===== src/rtl/encoder_10to4_pkg.sv =====
// encoder_10to4_pkg: shared constants and width helper for the one-hot line encoder.
// Latency: n/a (package only).
// Backpressure: n/a.
//
// Contents:
//   N_IN_DEF   default number of input lines
//   idx_width  ceiling log2 of a line count (minimum 1 bit)
//   W_OUT_DEF  default output index width, derived from N_IN_DEF
package encoder_10to4_pkg;

  localparam int N_IN_DEF = 10;

  // Smallest width w such that 2**w >= n; a single line still needs one bit.
  function automatic int idx_width(input int n);
    int w;
    w = 1;
    while ((1 << w) < n) begin
      w = w + 1;
    end
    return w;
  endfunction

  localparam int W_OUT_DEF = idx_width(N_IN_DEF);

endpackage : encoder_10to4_pkg


===== src/rtl/encoder_core_comb.sv =====
// encoder_core_comb: combinational one-hot to binary index encoder with presence/multi-hot flags.
// Latency: 0 cycles (purely combinational).
// Backpressure: none; output follows input continuously.
//
// Ports:
//   in_i     [N_IN-1:0]   input line vector, bit k means index k
//   idx_o    [W_OUT-1:0]  index of the winning set bit (0 when none set)
//   any_o                 at least one bit set
//   multi_o               two or more bits set
module encoder_core_comb
  import encoder_10to4_pkg::*;
#(
  parameter int N_IN     = N_IN_DEF,
  parameter int W_OUT    = W_OUT_DEF,
  parameter int PRI_HIGH = 1
) (
  input  logic [N_IN-1:0]  in_i,
  output logic [W_OUT-1:0] idx_o,
  output logic             any_o,
  output logic             multi_o
);

  logic seen;
  logic multi;

  always_comb begin
    idx_o = '0;
    seen  = 1'b0;
    multi = 1'b0;
    for (int k = 0; k < N_IN; k++) begin
      // The last match in scan order wins: an ascending scan leaves the
      // highest set bit, a descending scan leaves the lowest.
      if (PRI_HIGH != 0) begin
        if (in_i[k]) begin
          idx_o = W_OUT'(k);
        end
      end else begin
        if (in_i[N_IN-1-k]) begin
          idx_o = W_OUT'(N_IN - 1 - k);
        end
      end
      // A set bit seen after an earlier set bit means multi-hot.
      multi = multi | (seen & in_i[k]);
      seen  = seen | in_i[k];
    end
  end

  assign any_o   = seen;
  assign multi_o = multi;

endmodule : encoder_core_comb


===== src/rtl/encoder_10to4.sv =====
// encoder_10to4: registered one-hot line encoder with valid and multi-hot error qualifiers.
// Latency: 1 cycle from an iEN=1 rising edge to oOUT/oVALID/oERR; no combinational input-to-output path.
// Backpressure: none; iEN=0 simply holds all output registers.
//
// Ports:
//   iCLK    clock, rising edge
//   iRSTn   asynchronous active-low reset, clears all outputs
//   iEN     capture enable
//   iIN     [N_IN-1:0] input line vector
//   oOUT    [W_OUT-1:0] encoded index (0 when idle)
//   oVALID  captured input had at least one bit set
//   oERR    captured input had two or more bits set
module encoder_10to4
  import encoder_10to4_pkg::*;
#(
  parameter int N_IN     = N_IN_DEF,
  parameter int W_OUT    = W_OUT_DEF,
  parameter int PRI_HIGH = 1
) (
  input  logic             iCLK,
  input  logic             iRSTn,
  input  logic             iEN,
  input  logic [N_IN-1:0]  iIN,
  output logic [W_OUT-1:0] oOUT,
  output logic             oVALID,
  output logic             oERR
);

  logic [W_OUT-1:0] idx_c;
  logic             any_c;
  logic             multi_c;

  logic [W_OUT-1:0] out_d,   out_q;
  logic             valid_d, valid_q;
  logic             err_d,   err_q;

  encoder_core_comb #(
    .N_IN     (N_IN),
    .W_OUT    (W_OUT),
    .PRI_HIGH (PRI_HIGH)
  ) u_core (
    .in_i    (iIN),
    .idx_o   (idx_c),
    .any_o   (any_c),
    .multi_o (multi_c)
  );

  always_comb begin
    out_d   = out_q;
    valid_d = valid_q;
    err_d   = err_q;
    if (iEN) begin
      out_d   = idx_c;
      valid_d = any_c;
      err_d   = multi_c;
    end
  end

  always_ff @(posedge iCLK or negedge iRSTn) begin
    if (!iRSTn) begin
      out_q   <= '0;
      valid_q <= 1'b0;
      err_q   <= 1'b0;
    end else begin
      out_q   <= out_d;
      valid_q <= valid_d;
      err_q   <= err_d;
    end
  end

  assign oOUT   = out_q;
  assign oVALID = valid_q;
  assign oERR   = err_q;

endmodule : encoder_10to4


===== config.mk =====
export PLATFORM = asap7
export DESIGN_NAME = encoder_10to4
export DESIGN_NICKNAME = d
export VERILOG_FILES = /design/src/rtl/encoder_10to4_pkg.sv /design/src/rtl/encoder_core_comb.sv /design/src/rtl/encoder_10to4.sv
export SDC_FILE = /design/constraint.sdc
export NUM_CORES = 1
export LEC_CHECK = 0
export ABC_AREA = 1
export BUFFER_PORTS_ARGS = -buffer_cell BUFx4_ASAP7_75t_R
export CAP_MARGIN = 10
export CORE_AREA = 1 1 6.7 6.9
export CORNER = BC
export CTS_CLUSTER_DIAMETER = 5
export DETAILED_ROUTE_END_ITERATION = 6
export DIE_AREA = 0 0 7.7 7.9
export PLACE_DENSITY = 0.57
export SLEW_MARGIN = 20
export SYNTH_ARGS = -nofsm -noshare
export SYNTH_HDL_FRONTEND = slang
export SYNTH_HIERARCHICAL = 1
export SYNTH_MINIMUM_KEEP_SIZE = 0
export SYNTH_SLANG_ARGS = --single-unit

===== constraint.sdc =====
# times in ps, capacitances in fF
create_clock -name iCLK -period 200 [get_ports iCLK]
set_input_delay 20 -clock iCLK [delete_from_list [all_inputs] [get_ports iCLK]]
set_output_delay 20 -clock iCLK [all_outputs]
set_load 5 [all_outputs]

==> results of run 1 <==
==> path summary, 6_finish.rpt <==
path | from | to | slack, ps | cells after the start
max in group asynchronous | iRSTn | oVALID | 186 | 2
worst max register to register | oOUT[0] | oOUT[0] | 129 | 1
worst max-delay path | oOUT[2] | oOUT[2] | 78 | 2
worst min register to register | oOUT[3] | oOUT[3] | 38 | 1
min in group iCLK | iEN | oERR | 17 | 2
worst min-delay path | iRSTn | oOUT[2] | 3 | 2
==> placed cells by master, fill, tap and decap left out, drive strengths merged <==
| cell | synthesis | layout |
|---|---|---|
| OA21 | 1 | 1 |
| NOR2 | 12 | 12 |
| AND2 | 2 | 2 |
| OAI21 | 11 | 11 |
| NAND2 | 13 | 13 |
| BUF | 1 | 22 |
| AO21 | 1 | 1 |
| AOI21 | 5 | 5 |
| TIEHI | 1 | 6 |
| INV | 16 | 16 |
| DFFASRHQN | 6 | 6 |
==> layout make-up <==
type | instances | area, um2
tie cells | 6 | 0.262
fillers | 179 | 20.4
multi-input cells | 45 | 5.18
inverters | 16 | 0.714
clock buffers | 3 | 0.219
flip-flops and latches | 6 | 2.27
repair buffers | 19 | 1.91
well taps | 42 | 1.22
==> flip-flops by register name, indices dropped and copies added (netlist names) <==
signal,flops
oOUT,4
oVALID,1
oERR,1
==> metal layers <==
layer,share of wire,GRT usage,vias up
M1,-,-,253
M2,0.34,0.0578,272
M3,0.45,0.0538,24
M4,0.15,0.0205,8
M5,0.040,0.0195,0
M6,0,0,0
M7,0,0,-
==> per-stage QoR <==
stage / setup WS, ps / utilization / instance area [um2] / hold WS, ps / cells
final: 78.0 / 0.366 / 11.8 / 3.32 / 137
after global routing: 74.2 / 0.366 / 11.8 / 3.27 / 137
after CTS: 76.6 / 0.366 / 11.8 / 2.97 / 137
after detailed placement: 58.7 / 0.357 / 11.5 / 21.8 / 133
after global placement: 58.7 / 0.357 / 11.5 / 21.5 / 133
after floorplan: 83.4 / - / 8.69 / 3.10 / 74
==> cells by family (layout without fill, tap and decap cells) <==
logic type | count (synthesis) | count (layout)
AOI/OAI and AO/OA | 18 | 18
other | 1 | 6
DFF | 6 | 6
buffers and inverters | 17 | 38
and+or+nand+nor | 27 | 27
==> where the power goes <==
part / internal (uW) / switching (uW) / leakage [uW] / total (uW)
combinational: 23.9 / 33.1 / 0.00502 / 56.9
sequential: 40.3 / 3.07 / 0.000703 / 43.4
clock: 19.8 / 14.8 / 0.000130 / 34.6
==> timing repair <==
action	4_1_cts	5_1_grt
endpoints found under the hold margin	6	0
setup endpoints to repair	0	0
hold buffers	1	0
==> parameters.txt, run 1 <==
Parameter                              Value

Timing
  Setup clock skew after layout    0 ps
  Max Slew Vio Count    0
  Final TNS setup    0 ps
  RSZ-0062 raised after global routing    false
  Final hold viol count    0
  Number of failing setup endpoints in the final timing report    0
  Post-route clock period utilization    0.610
  Worst Tran Pin Value    35.6 ps
  Maximum clock frequency    8.20 GHz
  Fin crit period    122 ps
  Worst-case headroom to the max-slew limit    0.889

Route
  M2 WL    42 um
  Total length of routed wires    124 um
  Routed wire length per instance    0.905 um
  Number of optimization iterations in the first detailed-route pass    4
  M4 wire len    18 um
  Drt first-iter violations    6
  Count of vias placed by the detailed router    557
  Routed wl M3    56 um
  Number of nets still failing antenna checks after routing    0
  Residual DRC    0
  Number of vias per cell after detailed routing    4.07

Synthesis
  Post-synthesis instance area    8.47 um2
  Most used standard cells in the synthesized netlist    INVx1, OAI21x1, NAND2x2
  Gate count of the mapped netlist    69
  Combinational family with the most area after synthesis    simple AND/OR/NAND/NOR gates
  Complex-gate fraction of the synthesized area    0.243
  Dominant cell type by area after synthesis    DFFASRHQNx1
  Proportion of synthesized flip-flops having asynchronous set or reset    1.00
  Arithmetic-cell share of the synthesized area counting full adders, half adders and majority gates    0
  Top area cells in the synthesized netlist    DFFASRHQNx1, OAI21x1, NAND2x2
  Total number of yosys warnings    33
  Netlist cell types    14
  Sequential share of the synthesized area    0.269
  FF+latch count, synth    6
  Fraction of synthesized cell area in xor and xnor cells    0
  Commonest register cell after synthesis    DFFASRHQNx1
  Post-synthesis average cell area    0.123 um2
  Most instantiated library cell after synthesis    INVx1
  Share of synthesized cell area in and, or, nand and nor gates    0.368
  Portion of synthesized cell area occupied by the leading cell type    0.269

Placed design
  IO buf count    18
  Placed wire-length estimate    121 um
  Placer's final routability congestion estimate    0.459

Clock network
  CTS Root Buffer Type    BUFx2
  Number of sinks driven by the clock tree    6
  H-tree lvl count    1
  Worst-skew pair later-pin latency    26 ps
  Maximum clock insertion buffer count    2
  Setup Buffers After CTS    0
  Reg clk slew, reported paths    9 ps
  Number of buffers created by CTS    3
  CTS-repair resized insts    0
  Clock tree from TritonCTS    done

Pwr
  Leakage power    0.00586 uW
  Max rail drop VDD    5430 uV
  Total power of the final layout    135 uW
  Ratio of total power to cell area    11500 nW/um2

Floorplanning
  Initial cell density of the core    0.263
  Die extent in x    7.70 um
  Overall die height    7.90 um
  Area of the core    32.1 um2
  Count of pins on the block boundary    19
  Die ar.    60.8 um2
  Row count    21

Critical path
  Critical Path Slowest Stage Cell    DFFASRHQNx1
  Worst Path Max Fanout    2
  Worst setup SP type    flip-flop
  List of cells traversed by the critical path    INVx1, BUFx4
  Worst path max stage delay    45 ps
  Signal arrival time at the worst endpoint    102 ps
  Required time of the worst setup path    180 ps
  Number of buffer and inverter instances along the worst setup path    2
  Crit path kind    reg2out
  Crit. End Element    output pin
  Family of cells with the greatest summed delay on the critical path    flip-flops

Hold path
  Worst hold path type    in2async

Flow run
  Number of max-cap violations    0

GRT
  Pin count of the biggest net entering global routing    13
  Via count of the first global-routing pass    605
  Global-route wire length before repair    233 um
  Aggregate global-route resource usage    0.0305
  Total overflow reported by the global router    0

Finish
  Fraction of layout instances using a drive strength above 1    0.411
  Final-stage net count    110
  Area Overhead vs Synth    39.1%
  Inserted Diodes    0

Status
  Status    completed
(Power assumes the default switching activity.)
==> run 2: changes to the inputs <==
clock period = 130 ps   (was 200 ps; I/O delays follow)
==> parameters.txt, run 2 (same netlist as run 1, synthesis figures left out) <==
Parameter                              Value

Floorplanning
  Initial cell density of the core    0.263
  Die extent in x    7.70 um
  Area of the core    32.1 um2
  Row count    21
  Count of pins on the block boundary    19
  Die ar.    60.8 um2
  Overall die height    7.90 um

GRT
  Via count of the first global-routing pass    630
  Pin count of the biggest net entering global routing    13
  Aggregate global-route resource usage    0.0314
  Global-route wire length before repair    243 um
  Total overflow reported by the global router    0

Finish
  Commonest non-fill, non-tap cell in the layout    BUFx4
  Final-stage net count    116
  Filler cell count in the final layout    170
  Max reg flops    4
  Area used by multi-input combinational logic    5.18 um2
  Area Overhead vs Synth    45.1%
  Register area    2.27 um2
  Highest-count cells in the layout ignoring fill and taps    BUFx4, INVx1, OAI21x1
  Fraction of layout instances using a drive strength above 1    0.446
  Final cell count without fillers    143
  Inserted Diodes    0

Route
  Drt first-iter violations    0
  Total length of routed wires    129 um
  Number of optimization iterations in the first detailed-route pass    1
  M2 WL    43 um
  Number of nets still failing antenna checks after routing    0
  Residual DRC    0
  Count of vias placed by the detailed router    606
  Routed wire length per instance    0.902 um
  Number of vias per cell after detailed routing    4.24
  M4 wire len    16 um
  Routed wl M3    63 um

Clock network
  Number of sinks driven by the clock tree    6
  Clock tree from TritonCTS    done
  Number of buffers created by CTS    3
  H-tree lvl count    1
  CTS-repair resized insts    0
  Setup Buffers After CTS    0
  Reg clk slew, reported paths    9 ps
  CTS Root Buffer Type    BUFx2
  Maximum clock insertion buffer count    2
  Worst-skew pair later-pin latency    26 ps

Timing
  RSZ-0062 raised after global routing    false
  Setup clock skew after layout    0 ps
  Maximum clock frequency    8.68 GHz
  Final hold viol count    0
  Post-route clock period utilization    0.887
  Fin crit period    115 ps
  PnR worst setup slack    14.8 ps
  Worst-case headroom to the max-slew limit    0.892
  Number of failing setup endpoints in the final timing report    0
  Final TNS setup    0 ps
  Worst Tran Pin Value    34.6 ps
  Max Slew Vio Count    0

Critical path
  Family of cells with the greatest summed delay on the critical path    flip-flops
  Number of buffer and inverter instances along the worst setup path    2
  Worst path max stage delay    45 ps
  Critical Path Slowest Stage Cell    DFFASRHQNx1
  Signal arrival time at the worst endpoint    102 ps
  Crit path kind    reg2out
  List of cells traversed by the critical path    INVx1, BUFx4
  Worst setup SP type    flip-flop
  Required time of the worst setup path    117 ps
  Worst Path Max Fanout    2
  Crit. End Element    output pin

Placed design
  Inst Count DP    138
  IO buf count    18
  Setup Slack @ Placement    -4.06 ps
  Placed wire-length estimate    127 um
  Placer's final routability congestion estimate    0.465

Pwr
  Leakage power    0.00627 uW
  Ratio of total power to cell area    17300 nW/um2
  Max rail drop VDD    7090 uV

Hold path
  Worst hold path type    in2reg

Flow run
  Number of max-cap violations    0

Status
  Status    completed
==> run 2: power breakdown <==
group / leakage [uW] / switching, uW / internal [uW]
sequential: 0.000703 / 4.86 / 62.0
clock: 0.000130 / 23.0 / 30.6
combinational: 0.00544 / 51.8 / 40.2
==> run 2: what timing repair did <==
| item | CTS | global route |
|---|---|---|
| hold buffers | 2 | 0 |
| hold endpoints to repair | 6 | 0 |
| setup endpoints to repair | 0 | 0 |
==> run 2: path summary, 6_finish.rpt <==
check	start	to	slack, ps	cells past startpoint
min reg2reg	oOUT[2]	oOUT[2]	38	1
min	iEN	oOUT[1]	10	2
max reg2reg	oOUT[3]	oOUT[3]	59	1
min in group asynchronous	iRSTn	oOUT[3]	10	3
max in group asynchronous	iRSTn	oOUT[0]	109	3
max	oOUT[1]	oOUT[1]	15	2
==> run 2: stage by stage <==
stage	util	cell area (um2)	power, uW	hold WS, ps
global placement	0.371	11.9	159	14.9
detailed placement	0.371	11.9	160	14.9
finish	0.382	12.3	212	9.71
floorplan	-	8.69	124	-3.90
CTS	0.382	12.3	215	9.59
global route	0.382	12.3	221	9.80
==> run 2: per-layer routing <==
layer / share of wire / global-route usage
M7: 0 / 0
M6: 0 / 0
M5: 0.039 / 0.0144
M4: 0.12 / 0.0198
M3: 0.49 / 0.0623
M2: 0.33 / 0.0578
==> run 2: area by class of cell <==
cell class / instances / share of cell area
Timing Repair Buffer: 25 / 0.197
Multi-Input combinational cell: 45 / 0.421
Sequential cell: 6 / 0.185
Tie cell: 6 / 0.0214
Inverter: 16 / 0.0581
Clock buffer: 3 / 0.0178
Tap cell: 42 / 0.0996
==> run 3: changes to the inputs <==
CORE_AREA = 1 1 5.2 5.4   (was 1 1 6.7 6.9)
DIE_AREA = 0 0 6.2 6.4   (was 0 0 7.7 7.9)
PLACE_DENSITY = 0.86   (was 0.57)
==> parameters.txt, run 3 (same netlist as run 1, synthesis figures left out) <==
Parameter                              Value

Status
  Status    completed

Finish
  Highest-count cells in the layout ignoring fill and taps    BUFx4, INVx1, OAI21x1
  Commonest non-fill, non-tap cell in the layout    BUFx4
  Final-stage net count    114
  Max reg flops    4
  Inserted Diodes    0
  Finished Cell Area    11.8 um2
  Fraction of layout instances using a drive strength above 1    0.434
  Area Overhead vs Synth    39.6%

GRT
  Total overflow reported by the global router    0
  Global-route wire length before repair    226 um
  Aggregate global-route resource usage    0.0462
  Via count of the first global-routing pass    605
  Pin count of the biggest net entering global routing    13

Timing
  Final hold viol count    0
  RSZ-0062 raised after global routing    false
  Fin crit period    115 ps
  Worst-case headroom to the max-slew limit    0.888
  Max Slew Vio Count    0
  Post-route clock period utilization    0.882
  Number of failing setup endpoints in the final timing report    0
  Worst Tran Pin Value    35.9 ps
  Setup clock skew after layout    0 ps
  Maximum clock frequency    8.72 GHz

Hold path
  Worst hold path type    in2reg

Floorplanning
  Die extent in x    6.20 um
  Overall die height    6.40 um
  Area of the core    18.0 um2
  Die ar.    39.7 um2
  Initial cell density of the core    0.472
  Count of pins on the block boundary    19
  Row count    16

Route
  Number of vias per cell after detailed routing    4.47
  Routed wire length per instance    0.939 um
  Count of vias placed by the detailed router    585
  Number of nets still failing antenna checks after routing    0
  Residual DRC    0
  Total length of routed wires    123 um
  Drt first-iter violations    6
  Number of optimization iterations in the first detailed-route pass    2

Critical path
  Worst Path Max Fanout    2
  Worst-case register-to-register setup slack    59 ps
  Required time of the worst setup path    117 ps
  Worst setup SP type    flip-flop
  Crit path kind    reg2out
  Crit. End Element    output pin
  Signal arrival time at the worst endpoint    102 ps

Pwr
  Max rail drop VDD    5160 uV
  Ratio of total power to cell area    17900 nW/um2
  Leakage power    0.00614 uW
  Total power of the final layout    211 uW

Clock network
  Number of sinks driven by the clock tree    6
  Maximum clock insertion buffer count    2
  Clock tree from TritonCTS    done
  Reg clk slew, reported paths    9 ps
  CTS Root Buffer Type    BUFx2
  CTS-repair resized insts    0
  Worst-skew pair later-pin latency    26 ps
  Number of buffers created by CTS    3
  H-tree lvl count    1

Placed design
  Placed wire-length estimate    123 um
  Placement-stage cell area    11.5 um2
  Placer's final routability congestion estimate    0.475
  IO buf count    18

Flow run
  Number of max-cap violations    0
==> run 3: worst paths after layout <==
check,start,to,cells after the start
min in group asynchronous,iRSTn,oOUT[2],3
max,oOUT[3],oOUT[3],2
min,iEN,oOUT[3],2
min reg2reg,oERR,oERR,1
max in group asynchronous,iRSTn,oOUT[1],3
max reg2reg,oVALID,oVALID,1
==> run 3: area by class of cell <==
type | instances | area [um2]
tap | 32 | 0.933
fill | 112 | 6.14
sequential | 6 | 2.27
inverter | 16 | 0.714
clock buffer | 3 | 0.219
timing repair buffer | 23 | 2.25
tie | 6 | 0.262
multi-input combinational | 45 | 5.18
==> run 3: critical path: stages, from the launching register on <==
cell and delay, ps:
DFFASRHQNx1 45, INVx1 9, BUFx4 21
==> run 3: timing repair <==
item,4_1_cts,5_1_grt
setup buffers,0,0
hold endpoints to repair,6,0
hold buffers,2,0
==> run 3: metrics by stage <==
stage                     setup TNS (ps)   util  std cells  setup WS [ps]  hold slack [ps]
after floorplan                        0      -         74           20.4            -3.90
after global placement             -1.82  0.638        126          -1.82             14.7
after detailed placement           -3.17  0.638        126          -3.17             14.8
after CTS                              0  0.658        131           13.8             9.15
after global routing                   0  0.658        131           10.4             9.18
final                                  0  0.658        131           15.3             9.87
==> run 3: power breakdown <==
part / internal [uW] / switching, uW
clock network: 30.6 / 23.5
registers: 62.0 / 4.80
logic: 38.8 / 51.5
==> run 3: per-layer routing <==
layer  vias to the layer above  wire length [um]  global-route usage
M1                         261                 -                   -
M2                         297                35              0.0748
M3                          21                67              0.0995
M4                           6                15              0.0272
M5                           0                 5              0.0238
M6                           0                 0                   0
M7                           -                 0                   0
